===== config.mk =====
export PLATFORM = asap7
export DESIGN_NAME = can_crc_check
export DESIGN_NICKNAME = d
export VERILOG_FILES = /design/src/rtl/can_crc_check.sv
export SDC_FILE = /design/constraint.sdc
export NUM_CORES = 1
export LEC_CHECK = 0
export BUFFER_PORTS_ARGS = -buffer_cell BUFx4_ASAP7_75t_R
export CORE_ASPECT_RATIO = 1.2
export CORE_MARGIN = 3
export CORE_UTILIZATION = 25
export CORNER = BC
export CTS_CLUSTER_DIAMETER = 10
export DETAILED_ROUTE_END_ITERATION = 8
export SYNTH_ARGS = -nofsm -noshare
export SYNTH_HDL_FRONTEND = slang
export SYNTH_SLANG_ARGS = --single-unit

===== constraint.sdc =====
# times in ps, capacitances in fF
create_clock -name clk -period 270 [get_ports clk]
set_input_delay 27 -clock clk [delete_from_list [all_inputs] [get_ports clk]]
set_output_delay 27 -clock clk [all_outputs]
set_load 2 [all_outputs]

===== src/rtl/can_crc_check.sv =====
// can_crc_check: frame CRC and stuff-count checker for the CAN / CAN FD receive path.
// Runs CRC-15/17/21 LFSRs over destuffed frame bits (SOF up to the CRC field),
// collects the classic CRC-15 field and the FD stuff count, and compares them
// against the received values.
// Optional feature macro: CAN_CRC_STUFF_CNT_EN (stuff counter + stuff-count check).
// Ports:
//   clk, rst_n                       clock, async active-low reset
//   bit_en, data, stuff_bit, sof,    destuffed bit stream and per-bit qualifiers
//   crc_seq_start
//   crc_end                          FD CRC field captured upstream
//   abort                            drop the frame, back to IDLE
//   fd_frame, crc21_sel              frame type, latched at crc_seq_start
//   en_FD_iso                        ISO CAN FD mode
//   rx_crc_17_i, rx_crc_21_i         received FD CRCs from the CRC-field destuffer
//   check_done                       one-cycle verdict strobe
//   crc_error, stuff_cnt_error       verdict, held until next sof or abort
//   busy                             frame in progress
module can_crc_check (
    input  logic        clk,
    input  logic        rst_n,
    input  logic        bit_en,
    input  logic        data,
    input  logic        stuff_bit,
    input  logic        sof,
    input  logic        crc_seq_start,
    input  logic        crc_end,
    input  logic        abort,
    input  logic        fd_frame,
    input  logic        crc21_sel,
    input  logic        en_FD_iso,
    input  logic [16:0] rx_crc_17_i,
    input  logic [20:0] rx_crc_21_i,
    output logic        check_done,
    output logic        crc_error,
    output logic        stuff_cnt_error,
    output logic        busy
);

    localparam logic [14:0] POLY15 = 15'h4599;
    localparam logic [16:0] POLY17 = 17'h1685B;
    localparam logic [20:0] POLY21 = 21'h102899;

    typedef enum logic [2:0] {IDLE, CALC, SCNT, RXCRC, CHECK} state_t;

    state_t      state;
    logic [14:0] crc15;
    logic [16:0] crc17;
    logic [20:0] crc21;
    logic [14:0] rx_crc15;
    logic [3:0]  bit_cnt;
    logic        fd_lat;
    logic        sel21_lat;
    logic [16:0] init17;
    logic [20:0] init21;

    function automatic logic [14:0] upd15(input logic [14:0] c, input logic d);
        return {c[13:0], 1'b0} ^ ((d ^ c[14]) ? POLY15 : 15'd0);
    endfunction

    function automatic logic [16:0] upd17(input logic [16:0] c, input logic d);
        return {c[15:0], 1'b0} ^ ((d ^ c[16]) ? POLY17 : 17'd0);
    endfunction

    function automatic logic [20:0] upd21(input logic [20:0] c, input logic d);
        return {c[19:0], 1'b0} ^ ((d ^ c[20]) ? POLY21 : 21'd0);
    endfunction

    // ISO CAN FD seeds the FD CRCs with a leading one
    assign init17 = en_FD_iso ? 17'h10000 : 17'd0;
    assign init21 = en_FD_iso ? 21'h100000 : 21'd0;

`ifdef CAN_CRC_STUFF_CNT_EN
    logic [2:0] stuff_cnt;
    logic [3:0] scnt_rx;
    logic       scnt_used;
    logic [2:0] gray;
    logic [3:0] scnt_exp;

    // Gray-coded count plus even parity over all four bits
    assign gray     = {stuff_cnt[2], stuff_cnt[2] ^ stuff_cnt[1], stuff_cnt[1] ^ stuff_cnt[0]};
    assign scnt_exp = {gray, ^gray};
`else
    assign stuff_cnt_error = 1'b0;
`endif

    always_ff @(posedge clk or negedge rst_n) begin
        if (!rst_n) begin
            state      <= IDLE;
            crc15      <= '0;
            crc17      <= '0;
            crc21      <= '0;
            rx_crc15   <= '0;
            bit_cnt    <= '0;
            fd_lat     <= 1'b0;
            sel21_lat  <= 1'b0;
            check_done <= 1'b0;
            crc_error  <= 1'b0;
            busy       <= 1'b0;
`ifdef CAN_CRC_STUFF_CNT_EN
            stuff_cnt       <= '0;
            scnt_rx         <= '0;
            scnt_used       <= 1'b0;
            stuff_cnt_error <= 1'b0;
`endif
        end else begin
            check_done <= 1'b0;
            if (abort) begin
                state     <= IDLE;
                busy      <= 1'b0;
                crc_error <= 1'b0;
`ifdef CAN_CRC_STUFF_CNT_EN
                stuff_cnt_error <= 1'b0;
`endif
            end else begin
                case (state)
                    IDLE: begin
                        if (bit_en && sof) begin
                            state     <= CALC;
                            busy      <= 1'b1;
                            crc15     <= upd15(15'd0, data);
                            crc17     <= upd17(init17, data);
                            crc21     <= upd21(init21, data);
                            crc_error <= 1'b0;
`ifdef CAN_CRC_STUFF_CNT_EN
                            stuff_cnt       <= '0;
                            stuff_cnt_error <= 1'b0;
`endif
                        end
                    end
                    CALC: begin
                        if (bit_en) begin
                            if (crc_seq_start) begin
                                fd_lat    <= fd_frame;
                                sel21_lat <= crc21_sel;
                                bit_cnt   <= 4'd1;
`ifdef CAN_CRC_STUFF_CNT_EN
                                scnt_used <= fd_frame & en_FD_iso;
                                scnt_rx   <= {3'b000, data};
`endif
                                if (fd_frame && en_FD_iso) begin
                                    // first stuff-count bit is covered by the FD CRCs
                                    state <= SCNT;
                                    crc17 <= upd17(crc17, data);
                                    crc21 <= upd21(crc21, data);
                                end else begin
                                    // first CRC bit, not fed to the LFSRs
                                    state    <= RXCRC;
                                    rx_crc15 <= {rx_crc15[13:0], data};
                                end
                            end else begin
                                if (!stuff_bit) begin
                                    crc15 <= upd15(crc15, data);
                                end
                                if (!stuff_bit || en_FD_iso) begin
                                    crc17 <= upd17(crc17, data);
                                    crc21 <= upd21(crc21, data);
                                end
`ifdef CAN_CRC_STUFF_CNT_EN
                                if (stuff_bit) begin
                                    stuff_cnt <= stuff_cnt + 3'd1;
                                end
`endif
                            end
                        end
                    end
                    SCNT: begin
                        if (bit_en) begin
                            crc17 <= upd17(crc17, data);
                            crc21 <= upd21(crc21, data);
`ifdef CAN_CRC_STUFF_CNT_EN
                            scnt_rx <= {scnt_rx[2:0], data};
`endif
                            if (bit_cnt == 4'd3) begin
                                state <= RXCRC;
                            end else begin
                                bit_cnt <= bit_cnt + 4'd1;
                            end
                        end
                    end
                    RXCRC: begin
                        if (fd_lat) begin
                            if (crc_end) begin
                                state <= CHECK;
                            end
                        end else if (bit_en) begin
                            rx_crc15 <= {rx_crc15[13:0], data};
                            if (bit_cnt == 4'd14) begin
                                state <= CHECK;
                            end else begin
                                bit_cnt <= bit_cnt + 4'd1;
                            end
                        end
                    end
                    CHECK: begin
                        state      <= IDLE;
                        busy       <= 1'b0;
                        check_done <= 1'b1;
                        if (!fd_lat) begin
                            crc_error <= (rx_crc15 != crc15);
                        end else if (sel21_lat) begin
                            crc_error <= (rx_crc_21_i != crc21);
                        end else begin
                            crc_error <= (rx_crc_17_i != crc17);
                        end
`ifdef CAN_CRC_STUFF_CNT_EN
                        stuff_cnt_error <= scnt_used && (scnt_rx != scnt_exp);
`endif
                    end
                    default: begin
                        state <= IDLE;
                        busy  <= 1'b0;
                    end
                endcase
            end
        end
    end

endmodule


# Yosys cells after proc, flatten, opt, wreduce, memory -nomap -nowiden
# Cells that the tools add are included.
dict set report op_classes {
  eq_ne 31
  n_reduce_logical 19
  addsub 1
  n_mux 63
  n_bitwise 11
}
# op count
set ops {}
lappend ops {{21-bit two-way mux} 9}
lappend ops {{15-bit two-way mux} 11}
lappend ops {{17-bit two-way mux} 9}
lappend ops {{21-bit case mux with 3 select lines} 1}
lappend ops {{15-bit case mux with 2 select lines} 2}
lappend ops {{17-bit case mux with 3 select lines} 1}
lappend ops {{21-bit bitwise XOR} 2}
lappend ops {{17-bit bitwise XOR} 2}
lappend ops {{3-bit two-way mux} 10}
lappend ops {{4-bit two-way mux} 7}
lappend ops {{2-bit != test, second input constant} 11}
lappend ops {{21-bit != test} 1}
lappend ops {{3-bit != test, second input constant} 7}
lappend ops {{17-bit != test} 1}
lappend ops {{15-bit != test} 1}
lappend ops {{15-bit bitwise XOR} 1}
lappend ops {{7-bit AND reduction} 2}
lappend ops {{4-bit != test, second input constant} 3}
lappend ops {{3-bit case mux with 4 select lines} 1}
lappend ops {{4-bit case mux with 3 select lines} 1}
lappend ops {{1-bit two-way mux} 9}
lappend ops {{9-bit AND reduction} 1}
lappend ops {{3-bit nonzero test} 3}
lappend ops {{8-bit AND reduction} 1}
lappend ops {{other kinds (19)} 28}
dict set report totals {
  in_bits 50
  regBits 80
  output_inout_bits 4
  wordCells 136
}

# Depth between registers and ports, before layout
# Gate-level depths: netlist (run 1).
dict set report logic_depth {
  word_depth 7
  depth_mapped 9
  depth_no_buf 6
}

# Least setup slack after synthesis (run 1)
# No wires, ideal clock.
dict set report synth_timing {
  path_kind {reg2reg}
  from {register state[1]}
  to {register bit_cnt[3]}
  path_buffers 2
  required_ps 255.4
  arrival_time_ps 201.1
  setup_ps 14.6
  period_less_slack_ps 215.7
  stages_incl_launch_ff 9
  setup_slack_ps 54.3
  path_cell_list {DFFASRHQNx1 -> BUFx3 -> AND2x2 -> AO21x1 -> AO21x1 -> AND4x1 -> BUFx3 -> AND5x1 -> OR2x2}
}
dict set report synth_between {
  elab_chain_len 3
  word_cells_on_any_way 13
  classes_between {eq/ne (10); mux (1); reduce/logical (2)}
}
# item line
set synth_lines {}
lappend synth_lines {{start: declaration} 45} ;# state_t state;
lappend synth_lines {{start signal: assignment} 88} ;# state <= IDLE;
lappend synth_lines {{start signal: assignment} 108} ;# state <= IDLE;
lappend synth_lines {{start signal: assignment} 118} ;# state <= CALC;
lappend synth_lines {{3-bit by 2-bit equality test with 1-bit output or 3-bit by 1-bit equality test with 1-bit output (tied branches)} 115} ;# case (state)
lappend synth_lines {{2-bit != test (no line) or 3-bit nonzero test (tied branches)} -}
lappend synth_lines {{9-bit AND reduction (no line)} -}
lappend synth_lines {{end signal: assignment} 176} ;# bit_cnt <= bit_cnt + 4'd1;
lappend synth_lines {{end signal: assignment} 190} ;# bit_cnt <= bit_cnt + 4'd1;
lappend synth_lines {{end: declaration} 50} ;# logic [3:0] bit_cnt;
# Several ways; a longest one is shown, not always the timed one.
# A chain may end at the register's enable or synchronous reset.

# Final worst setup path (run 1)
dict set report layout_timing {
  from {register state[0]}
  to {register rx_crc15[9]}
}
dict set report layout_between {
  elab_chain_len 3
  word_cells_on_any_way 10
  classes_between {eq/ne (7); mux (1); reduce/logical (2)}
}
# item line
set layout_lines {}
lappend layout_lines {{3-bit by 1-bit equality test with 1-bit output or 3-bit by 2-bit equality test with 1-bit output (tied branches)} 115}
lappend layout_lines {{2-bit != test (no line) or 2-bit nonzero test (tied branches)} -}
lappend layout_lines {{7-bit AND reduction (no line)} -}
lappend layout_lines {{end signal: assignment} 148} ;# rx_crc15 <= {rx_crc15[13:0], data};
lappend layout_lines {{end signal: assignment} 186} ;# rx_crc15 <= {rx_crc15[13:0], data};
lappend layout_lines {{end: declaration} 49} ;# logic [14:0] rx_crc15;
# Several ways; a longest one is shown, not always the timed one.

==> reports/qor.yml, run 1 <==
status: "completed"
holdPathStages: 3
synth-main-ff-cell: "DFFASRHQNx1"
antennaDiodeCount: 0
ctsRootBufferMaster: "BUFx4"
clockBufferDepth: 2
ant_nets: 0
syn_inst: 478
via_per_inst: 6.60
wl_m2_um: 611
first_pass_iters: 4
wl_mm: 1.61
crit_slowest_cell: "DFFASRHQNx1"
max-cap-violations: 0
synth_comb_area_leader: "simple AND/OR/NAND/NOR gates"
drive_above_1_share_pct: 33.4
p_clk_share_pct: 13.2
io_buffers: 52
fp-row-count: 67
h-tree-depth: 3
dp_slack_ps: 14.5
crit_arrival_ps: 304
core_um2: 279
synth-simple-area-share_pct: 20.0
grt_pass1_wl_mm: 2.47
post-dp-hpwl_mm: 1.21
dieArea_um2: 527
synth_top_cell_by_area: "DFFASRHQNx1"
ys_types: 33
drt-initial-drc-count: 86
fillers: 1308
swShare_pct: 39.9
drc_errors: 0
die_w_um: 21.5
yosysMostFrequentCell: "DFFASRHQNx1"
hold_buffers: 1
ys_ff_latch: 80
postCtsSetupRepairBufs: 0
synth_compound_area_share_pct: 19.6
wl_m4_um: 146
gp_congestion: 0.542
syn_area_per_cell_um2: 0.150
grt_max_degree: 81
critical_path_class: "reg -> reg"
grt_pass1_vias: 4409
area_growth_pct: 18.7
hold-worst-slack_ps: 3.65
path_max_fanout: 16
synthAdderAreaFrac_pct: 0
cts_tree: "built"
worst-path-stages: 6
clock_latency_ps: 48
m3_length_um: 765
fin_crit_ps: 262
worstMarginPinSlew_ps: 230
pin_count: 54
synth_top_cell_area_share_pct: 42.2
setup_violations: 0
synth-seq-area-share_pct: 42.2
power_density_nw_per_um2: 25100
ir_drop_mv: 5.20
finalClockSkew_ps: 3.59
critPathBufInv: 1
vias: 4911
clock-sinks: 80
hp-class: "in -> reg"
syn_area_um2: 71.8
die_h_um: 24.6
max_stage_delay_ps: 72
yosys_warnings: 1
multi_input_area_um2: 38.0
r2r_cells: 6
critical-path-top-delay-family: "simple AND/OR/NAND/NOR gates"
synth_common_cells: "DFFASRHQNx1 (80), OR3x1 (52), XNOR2x2 (39)"
grtUsageTotal_pct: 3.66
synth_xor_area_share_pct: 13.3
grt_remaining_overflow: 0
cts_resized: 0
crit_required_ps: 312
pwr-share-comb_pct: 48.1
relSlewSlack_pct: 28.3
p_leak_nw: 45.2
internal_power_mw: 1.29
pwr-share-seq_pct: 38.7
fin_nets: 656
seq_area_um2: 30.3
finalWorstSetupSlack_ps: 8.41
clk_pin_slew_ps: 17
p_sw_mw: 0.854
drv_slew: 0
synth_area_leaders: "DFFASRHQNx1 (42%), XNOR2x2 (8.7%), OR3x1 (6.3%)"
crit_chain: "INVx1, NAND2x1, AO21x1, AND5x1, AND2x2, AOI21x1"
crit_path_start_kind: "flip-flop"
cp-end-kind: "flip-flop"
initial_core_util_pct: 25.7
async_flop_share_pct: 100
setup_tns_ps: 0
cts_buffers: 9
wl_per_cell_um: 2.17
hold_viol: 0
fmax_mhz: 3820
grt_setup_unrepaired: "no"
period_share_pct: 96.9
final timing paths:
| kind | startpoint | end | slack [ps] |
|---|---|---|---|
| hold / removal | abort | state[0]$_DFFE_PN0P_ | 4 |
| min in group asynchronous | rst_n | check_done$_DFF_PN0_ | 6 |
| hold reg to reg | rx_crc15[14]$_DFFE_PN0P_ | rx_crc15[14]$_DFFE_PN0P_ | 42 |
| setup / recovery | state[0]$_DFFE_PN0P_ | rx_crc15[9]$_DFFE_PN0P_ | 8 |
| max in group asynchronous | rst_n | crc21[13]$_DFFE_PN0P_ | 201 |
| setup reg to reg | state[0]$_DFFE_PN0P_ | rx_crc15[9]$_DFFE_PN0P_ | 8 |
cell families (layout without fill, tap and decap cells):
kind of cell,Yosys count,count (layout)
AND/OR/NAND/NOR,156,156
AO/OA/AOI/OAI,125,125
flip-flops,80,80
XOR/XNOR,59,59
buffers and inverters,56,109
other,2,81
tightest hold or removal path: stages:
cell and delay [ps]:
BUFx2 10, BUFx4 19, AOI21x1 7
per-stage QoR:
step	utilization, %	instance area [µm²]	instances	total power, mW
5_1_grt	30.5	85.2	744	2.22
3_3_place_gp	29.9	83.5	727	1.86
3_5_place_dp	29.9	83.5	727	1.87
2_1_floorplan	-	75.2	557	1.73
4_1_cts	30.5	85.1	743	2.15
6_report	30.5	85.2	744	2.14
metal layers:
metal / part of all wire (%) / track usage, %
M2: 38 / 7.85
M3: 47 / 6.81
M4: 9.1 / 1.69
M5: 5.5 / 1.58
M6: 0 / 0
M7: 0 / 0
registers in the layout, summed over array words and instances (netlist names), 3 cells and up:
name,flops
bit_cnt,4
crc15,15
crc17,17
crc21,21
rx_crc15,15
state,3
power groups by stage:
stage / clock network [mW] / registers, mW / logic (mW)
CTS: 0.288 / 0.831 / 1.03
global route: 0.301 / 0.845 / 1.07
detailed placement: 0 / 0.843 / 1.03
finish: 0.283 / 0.829 / 1.03
global placement: 0 / 0.841 / 1.02
floorplan: 0 / 0.792 / 0.941
layout make-up:
cell class / instances / area share, %
clock buffer: 13 / 1.66
multi-input combinational: 340 / 44.6
timing repair buffer: 67 / 7.87
sequential: 80 / 35.6
inverter: 27 / 1.39
tap: 134 / 4.59
clock inverter: 2 / 0.205
tie: 81 / 4.16
cell usage in the layout (no fill, tap or decap), drive strengths merged:
master / n
OA22: 1
TIELO: 1
INV: 29
AO22: 1
OR4: 9
AOI221: 1
NAND3: 1
OAI21: 33
XNOR2: 43
XOR2: 16
AOI21: 24
AO21: 18
DFFASRHQN: 80
OAI22: 3
BUF: 80
OR5: 10
AND5: 3
AND2: 20
OA211: 19
TIEHI: 80
OA21: 20
NOR2: 22
AO221: 2
AO32: 2
NAND2: 20
OR3: 52
AND4: 4
OR2: 5
AO222: 1
AND3: 10
Power figures use the tool's default switching activity.
==> run 2: changes to the inputs <==
==> constraint.sdc (replaced) <==
# times in ps, capacitances in fF
create_clock -name clk -period 220 [get_ports clk]
set_input_delay 22 -clock clk [delete_from_list [all_inputs] [get_ports clk]]
set_output_delay 22 -clock clk [all_outputs]
set_load 2 [all_outputs]
==> run 2 against run 1 <==
  * The run now ends with hold timing unresolved
  * Flip-flop and latch count did not move
  * Critical path depth up 2
  * Global-route usage grew 0.11 points
  * Sequential share of layout area is 1.5 points lower
  * Final area rose by 4.5%
  * Largest cell class unchanged
  * Worst setup slack worse by 5.1 ps
==> reports/qor.yml, run 2 (synthesized netlist as in run 1, its figures left out) <==
power_mw: 2.83
drive_above_1_share_pct: 37.4
clock-sinks: 80
cp-end-kind: "flip-flop"
cts_buffers: 9
fmax_mhz: 4620
grt_max_degree: 81
pin_count: 54
die_w_um: 21.5
antennaDiodeCount: 0
drv_slew: 0
core_um2: 279
hold_viol: 3
wl_mm: 1.64
via_per_inst: 6.38
wl_per_cell_um: 2.10
hp-class: "in -> async"
r2r_cells: 8
p_leak_nw: 49.6
initial_core_util_pct: 25.7
hold-worst-slack_ps: -3.28
grt_pass1_wl_mm: 2.53
drt-initial-drc-count: 88
grt_remaining_overflow: 0
worstMarginPinSlew_ps: 226
crit_arrival_ps: 251
m3_length_um: 808
critical_path_class: "reg -> reg"
cts_tree: "built"
relSlewSlack_pct: 29.5
wl_m4_um: 160
clock_latency_ps: 48
post-dp-hpwl_mm: 1.25
r2r_slack_ps: 3
die_h_um: 24.6
max-cap-violations: 0
dp_cells: 757
status: "complete, but fails checks"
io_buffers: 52
crit_start: "state[0]$_DFFE_PN0P_"
crit_path_start_kind: "flip-flop"
violations: "hold timing"
clockBufferDepth: 2
dieArea_um2: 527
grt_pass1_vias: 4657
clk_pin_slew_ps: 19
finalClockSkew_ps: 2.75
stdcell_area_um2: 89.1
ant_nets: 0
final_cell_mix: "DFFASRHQNx1 (80), TIEHIx1 (80), BUFx4 (61), OR3x1 (52)"
ctsRootBufferMaster: "BUFx4"
period_share_pct: 98.5
dpl_cell_area_um2: 86.4
fin_cells: 781
fin_crit_ps: 217
first_pass_iters: 4
crit_required_ps: 254
largest_reg_flops: 21
path_max_fanout: 37
r2r_end: "crc21[9]$_DFFE_PN0P_"
regMostFlops: "crc21"
vias: 4982
drc_errors: 0
h-tree-depth: 3
setup_violations: 0
area_growth_pct: 24.0
wl_m2_um: 592
reg_top3: "crc21 (21), crc17 (17)"
rr_startpoint: "state[0]$_DFFE_PN0P_"
fp-row-count: 67
fin_nets: 692
ir_drop_mv: 6.56
grt_setup_unrepaired: "yes"
grtUsageTotal_pct: 3.76
power_density_nw_per_um2: 31800
gp_congestion: 0.545
==> run 2: how the worst max path moves through the flow <==
stage	end	slack [ps]
floorplan	bit_cnt[3]$_DFFE_PN0P_	4
global placement	crc_error$_DFFE_PN0P_	0.4
detailed placement	crc_error$_DFFE_PN0P_	2
CTS	crc_error$_DFFE_PN0P_	1
global route	crc_error$_DFFE_PN0P_	-1
finish	crc21[9]$_DFFE_PN0P_	3
==> run 2: layout make-up <==
class	count	area (µm²)
Clock buffer	14	1.81
Tie cell	81	3.54
Timing Repair Buffer	103	10.1
Fill cell	1294	190
Multi-Input combinational cell	340	38.0
Clock inverter	2	0.204
Sequential cell	80	30.3
Tap cell	134	3.91
Inverter	27	1.20
==> run 2: layer usage <==
metal  global-route usage [%]  up-vias
M1                          -     1912
M2                       7.72     2815
M3                       7.43      201
M4                       1.72       52
M5                       1.48        2
M6                          0        0
M7                          0        -
==> run 2: where the power goes <==
group          total, mW  leakage (nW)  internal [mW]  switching, mW
clock              0.415          1.65          0.212          0.203
sequential         0.964          9.11          0.749          0.216
combinational       1.46          38.9          0.787          0.668
==> run 2: worst max-delay path, cell delays in order, from the launching register on <==
cell and delay (ps):
DFFASRHQNx1 45, BUFx3 16, BUFx3 13, OA211x2 19
OA21x2 20, NAND2x1 9, BUFx6f 17, OR3x1 34
OAI21x1 7
==> run 2: timing repair <==
item	in CTS	in global routing
gates resized for setup	0	1
hold buffers	3	2
pin swaps	2	6
hold endpoints to repair	3	16
setup buffers	1	2
gates cloned	0	0
setup endpoints to repair	2	21
==> run 2: through the flow <==
step                utilization (%)  TNS [ps]  setup slack [ps]
detailed placement             30.9         0              1.59
floorplan                         -         0              4.33
global placement               30.9         0             0.382
CTS                            31.8         0              1.27
finish                         31.9         0              3.33
global route                   31.9     -1.47             -1.47
==> run 3: changes to the inputs <==
--- a/config.mk
+++ b/config.mk
@@ -5,13 +5,13 @@
 export SDC_FILE = /design/constraint.sdc
 export NUM_CORES = 1
 export LEC_CHECK = 0
-export BUFFER_PORTS_ARGS = -buffer_cell BUFx4_ASAP7_75t_R
 export CORE_ASPECT_RATIO = 1.2
 export CORE_MARGIN = 3
 export CORE_UTILIZATION = 25
 export CORNER = BC
 export CTS_CLUSTER_DIAMETER = 10
 export DETAILED_ROUTE_END_ITERATION = 8
+export DONT_BUFFER_PORTS = 1
 export SYNTH_ARGS = -nofsm -noshare
 export SYNTH_HDL_FRONTEND = slang
 export SYNTH_SLANG_ARGS = --single-unit
==> run 3 against run 2 <==
  * The run now ends clean
  * Count of clock-buffer cells in the layout down 1
  * Register-to-register slack hardly changed
  * Clock skew up 0.83 ps
  * Sequential power about the same
  * Flip-flop and latch count is the same
  * Wire length is 1.5% higher
  * Critical path depth shrank 2
  * First-iteration DRC count is 24% higher
  * Clock power is 4% lower
  * Worst hold slack gained 5.7 ps
  * Global-route usage about the same
  * Via count is 0.84% lower
==> reports/qor.yml, run 3 (synthesized netlist as in run 1, its figures left out) <==
fmax_mhz: 4640
first_pass_iters: 4
worstMarginPinSlew_ps: 129
relSlewSlack_pct: 59.7
max-cap-violations: 0
power_density_nw_per_um2: 32800
vias: 4940
pwr-share-seq_pct: 34.8
pwr-share-comb_pct: 50.8
swShare_pct: 38.9
grt_pass1_wl_mm: 2.52
hp-class: "in -> async"
via_per_inst: 6.70
status: "completed"
stdcell_area_um2: 84.4
largest_reg_flops: 21
fillers: 1289
wl_mm: 1.67
area_growth_pct: 17.5
die_h_um: 24.6
finalClockSkew_ps: 3.57
grt_max_degree: 53
grt_remaining_overflow: 0
crit_path_start_kind: "flip-flop"
grtUsageTotal_pct: 3.79
h-tree-depth: 3
cp_common_cell: "OA211x2"
crit_arrival_ps: 251
dieArea_um2: 527
fin_nets: 648
antennaDiodeCount: 0
final_util_pct: 30.2
p_sw_mw: 1.07
internal_power_mw: 1.69
max_stage_delay_ps: 50
dpl_cell_area_um2: 81.2
initial_core_util_pct: 25.7
drc_errors: 0
reg_top3: "crc21 (21), crc17 (17)"
ant_nets: 0
p_clk_share_pct: 14.4
fin_crit_ps: 215
clockBufferDepth: 2
critical-path-top-delay-family: "compound AO/OA/AOI/OAI gates"
post-dp-hpwl_mm: 1.26
period_share_pct: 97.9
gp_congestion: 0.537
cts_tree: "built"
p_leak_nw: 46.1
io_buffers: 0
grt_pass1_vias: 4536
final_cell_mix: "DFFASRHQNx1 (80), TIEHIx1 (80), OR3x1 (52), XNOR2x2 (39), BUFx3 (35)"
crit_required_ps: 255
power_mw: 2.77
grt_util_m2_pct: 7.33
m3_usage_pct: 7.65
use_m4_pct: 1.91
drive_above_1_share_pct: 32.8
ctsRootBufferMaster: "BUFx4"
regMostFlops: "crc21"
pin_count: 54
clock_latency_ps: 49
die_w_um: 21.5
critical_path_class: "reg -> reg"
grt_setup_unrepaired: "yes"
path_max_fanout: 19
setup_violations: 0
clk_pin_slew_ps: 20
crit_chain: "BUFx6f, OA211x2, OA21x2, AND2x2, OA211x2, AOI21x1"
wl_per_cell_um: 2.26
cts_buffers: 9
drt-initial-drc-count: 109
fp-row-count: 67
cp-end-kind: "flip-flop"
critPathBufInv: 1
hold-worst-slack_ps: 2.38
busiest_layer: "M3"
drv_slew: 0
core_um2: 279
ir_drop_mv: 8.83
hold_viol: 0
clock-sinks: 80
crit_slowest_cell: "DFFASRHQNx1"
run 3: cell count changes in the layout (fill, tap and decap cells not counted):
cell    previous run  this run
BUFx2              6        15
BUFx3             39        35
BUFx4             61         9
BUFx4f             0         1
BUFx6f             7         8
INVx3              0         1
INVx4              0         1
INVx5              2         1
run 3: power groups by stage:
stage	Clock, mW	Sequential [mW]	Combinational [mW]
floorplan	0	0.973	1.16
global placement	0	0.980	1.37
detailed placement	0	0.982	1.38
CTS	0.403	0.966	1.40
global route	0.422	0.980	1.47
finish	0.397	0.964	1.41
run 3: worst reg2reg max path: stages, from the launching register on:
cell and delay [ps]:
DFFASRHQNx1 50, BUFx6f 23, OA211x2 26, OA21x2 16, AND2x2 33, OA211x2 45, AOI21x1 10
run 3: repair_timing:
item,CTS,global route
endpoints found under the setup margin,1,9
hold buffers,15,0
hold endpoints to repair,110,0
setup buffers,0,1
pin swaps,2,1
run 3: final timing paths:
path                                               start                  endpoint  slack, ps  cells past startpoint
worst min register to register  rx_crc15[14]$_DFFE_PN0P_  rx_crc15[14]$_DFFE_PN0P_         41                      1
worst min-delay path                               rst_n      crc15[9]$_DFFE_PN0P_          2                      3
worst max-delay path                state[0]$_DFFE_PN0P_      crc17[4]$_DFFE_PN0P_          5                      6
max in group asynchronous                          rst_n      crc17[6]$_DFFE_PN0P_        154                      4
worst max register to register      state[0]$_DFFE_PN0P_      crc17[4]$_DFFE_PN0P_          5                      6
min in group clk                                   abort      state[2]$_DFFE_PN0P_          2                      4
run 3: final cells by class:
type,instances,area (µm²),area share (%)
tap,134,3.91,4.63
timing repair buffer,59,5.54,6.57
clock buffer,13,1.63,1.94
inverter,27,1.20,1.42
tie,81,3.54,4.20
clock inverter,3,0.262,0.311
multi-input combinational,340,38.0,45.0
sequential,80,30.3,35.9
run 3: metal layers:
layer / part of all wire [%] / wire [µm]
M3: 50 / 828
M4: 10 / 170
M2: 35 / 578
M6: 0 / 0
M7: 0 / 0
M5: 5.2 / 87
run 3: stage by stage:
stage	setup TNS [ps]	std cells	worst slack [ps]
floorplan	0	557	4.33
global placement	0	705	3.99
detailed placement	0	705	3.76
CTS	0	736	0.587
global route	-0.839	737	-0.839
finish	0	737	4.63
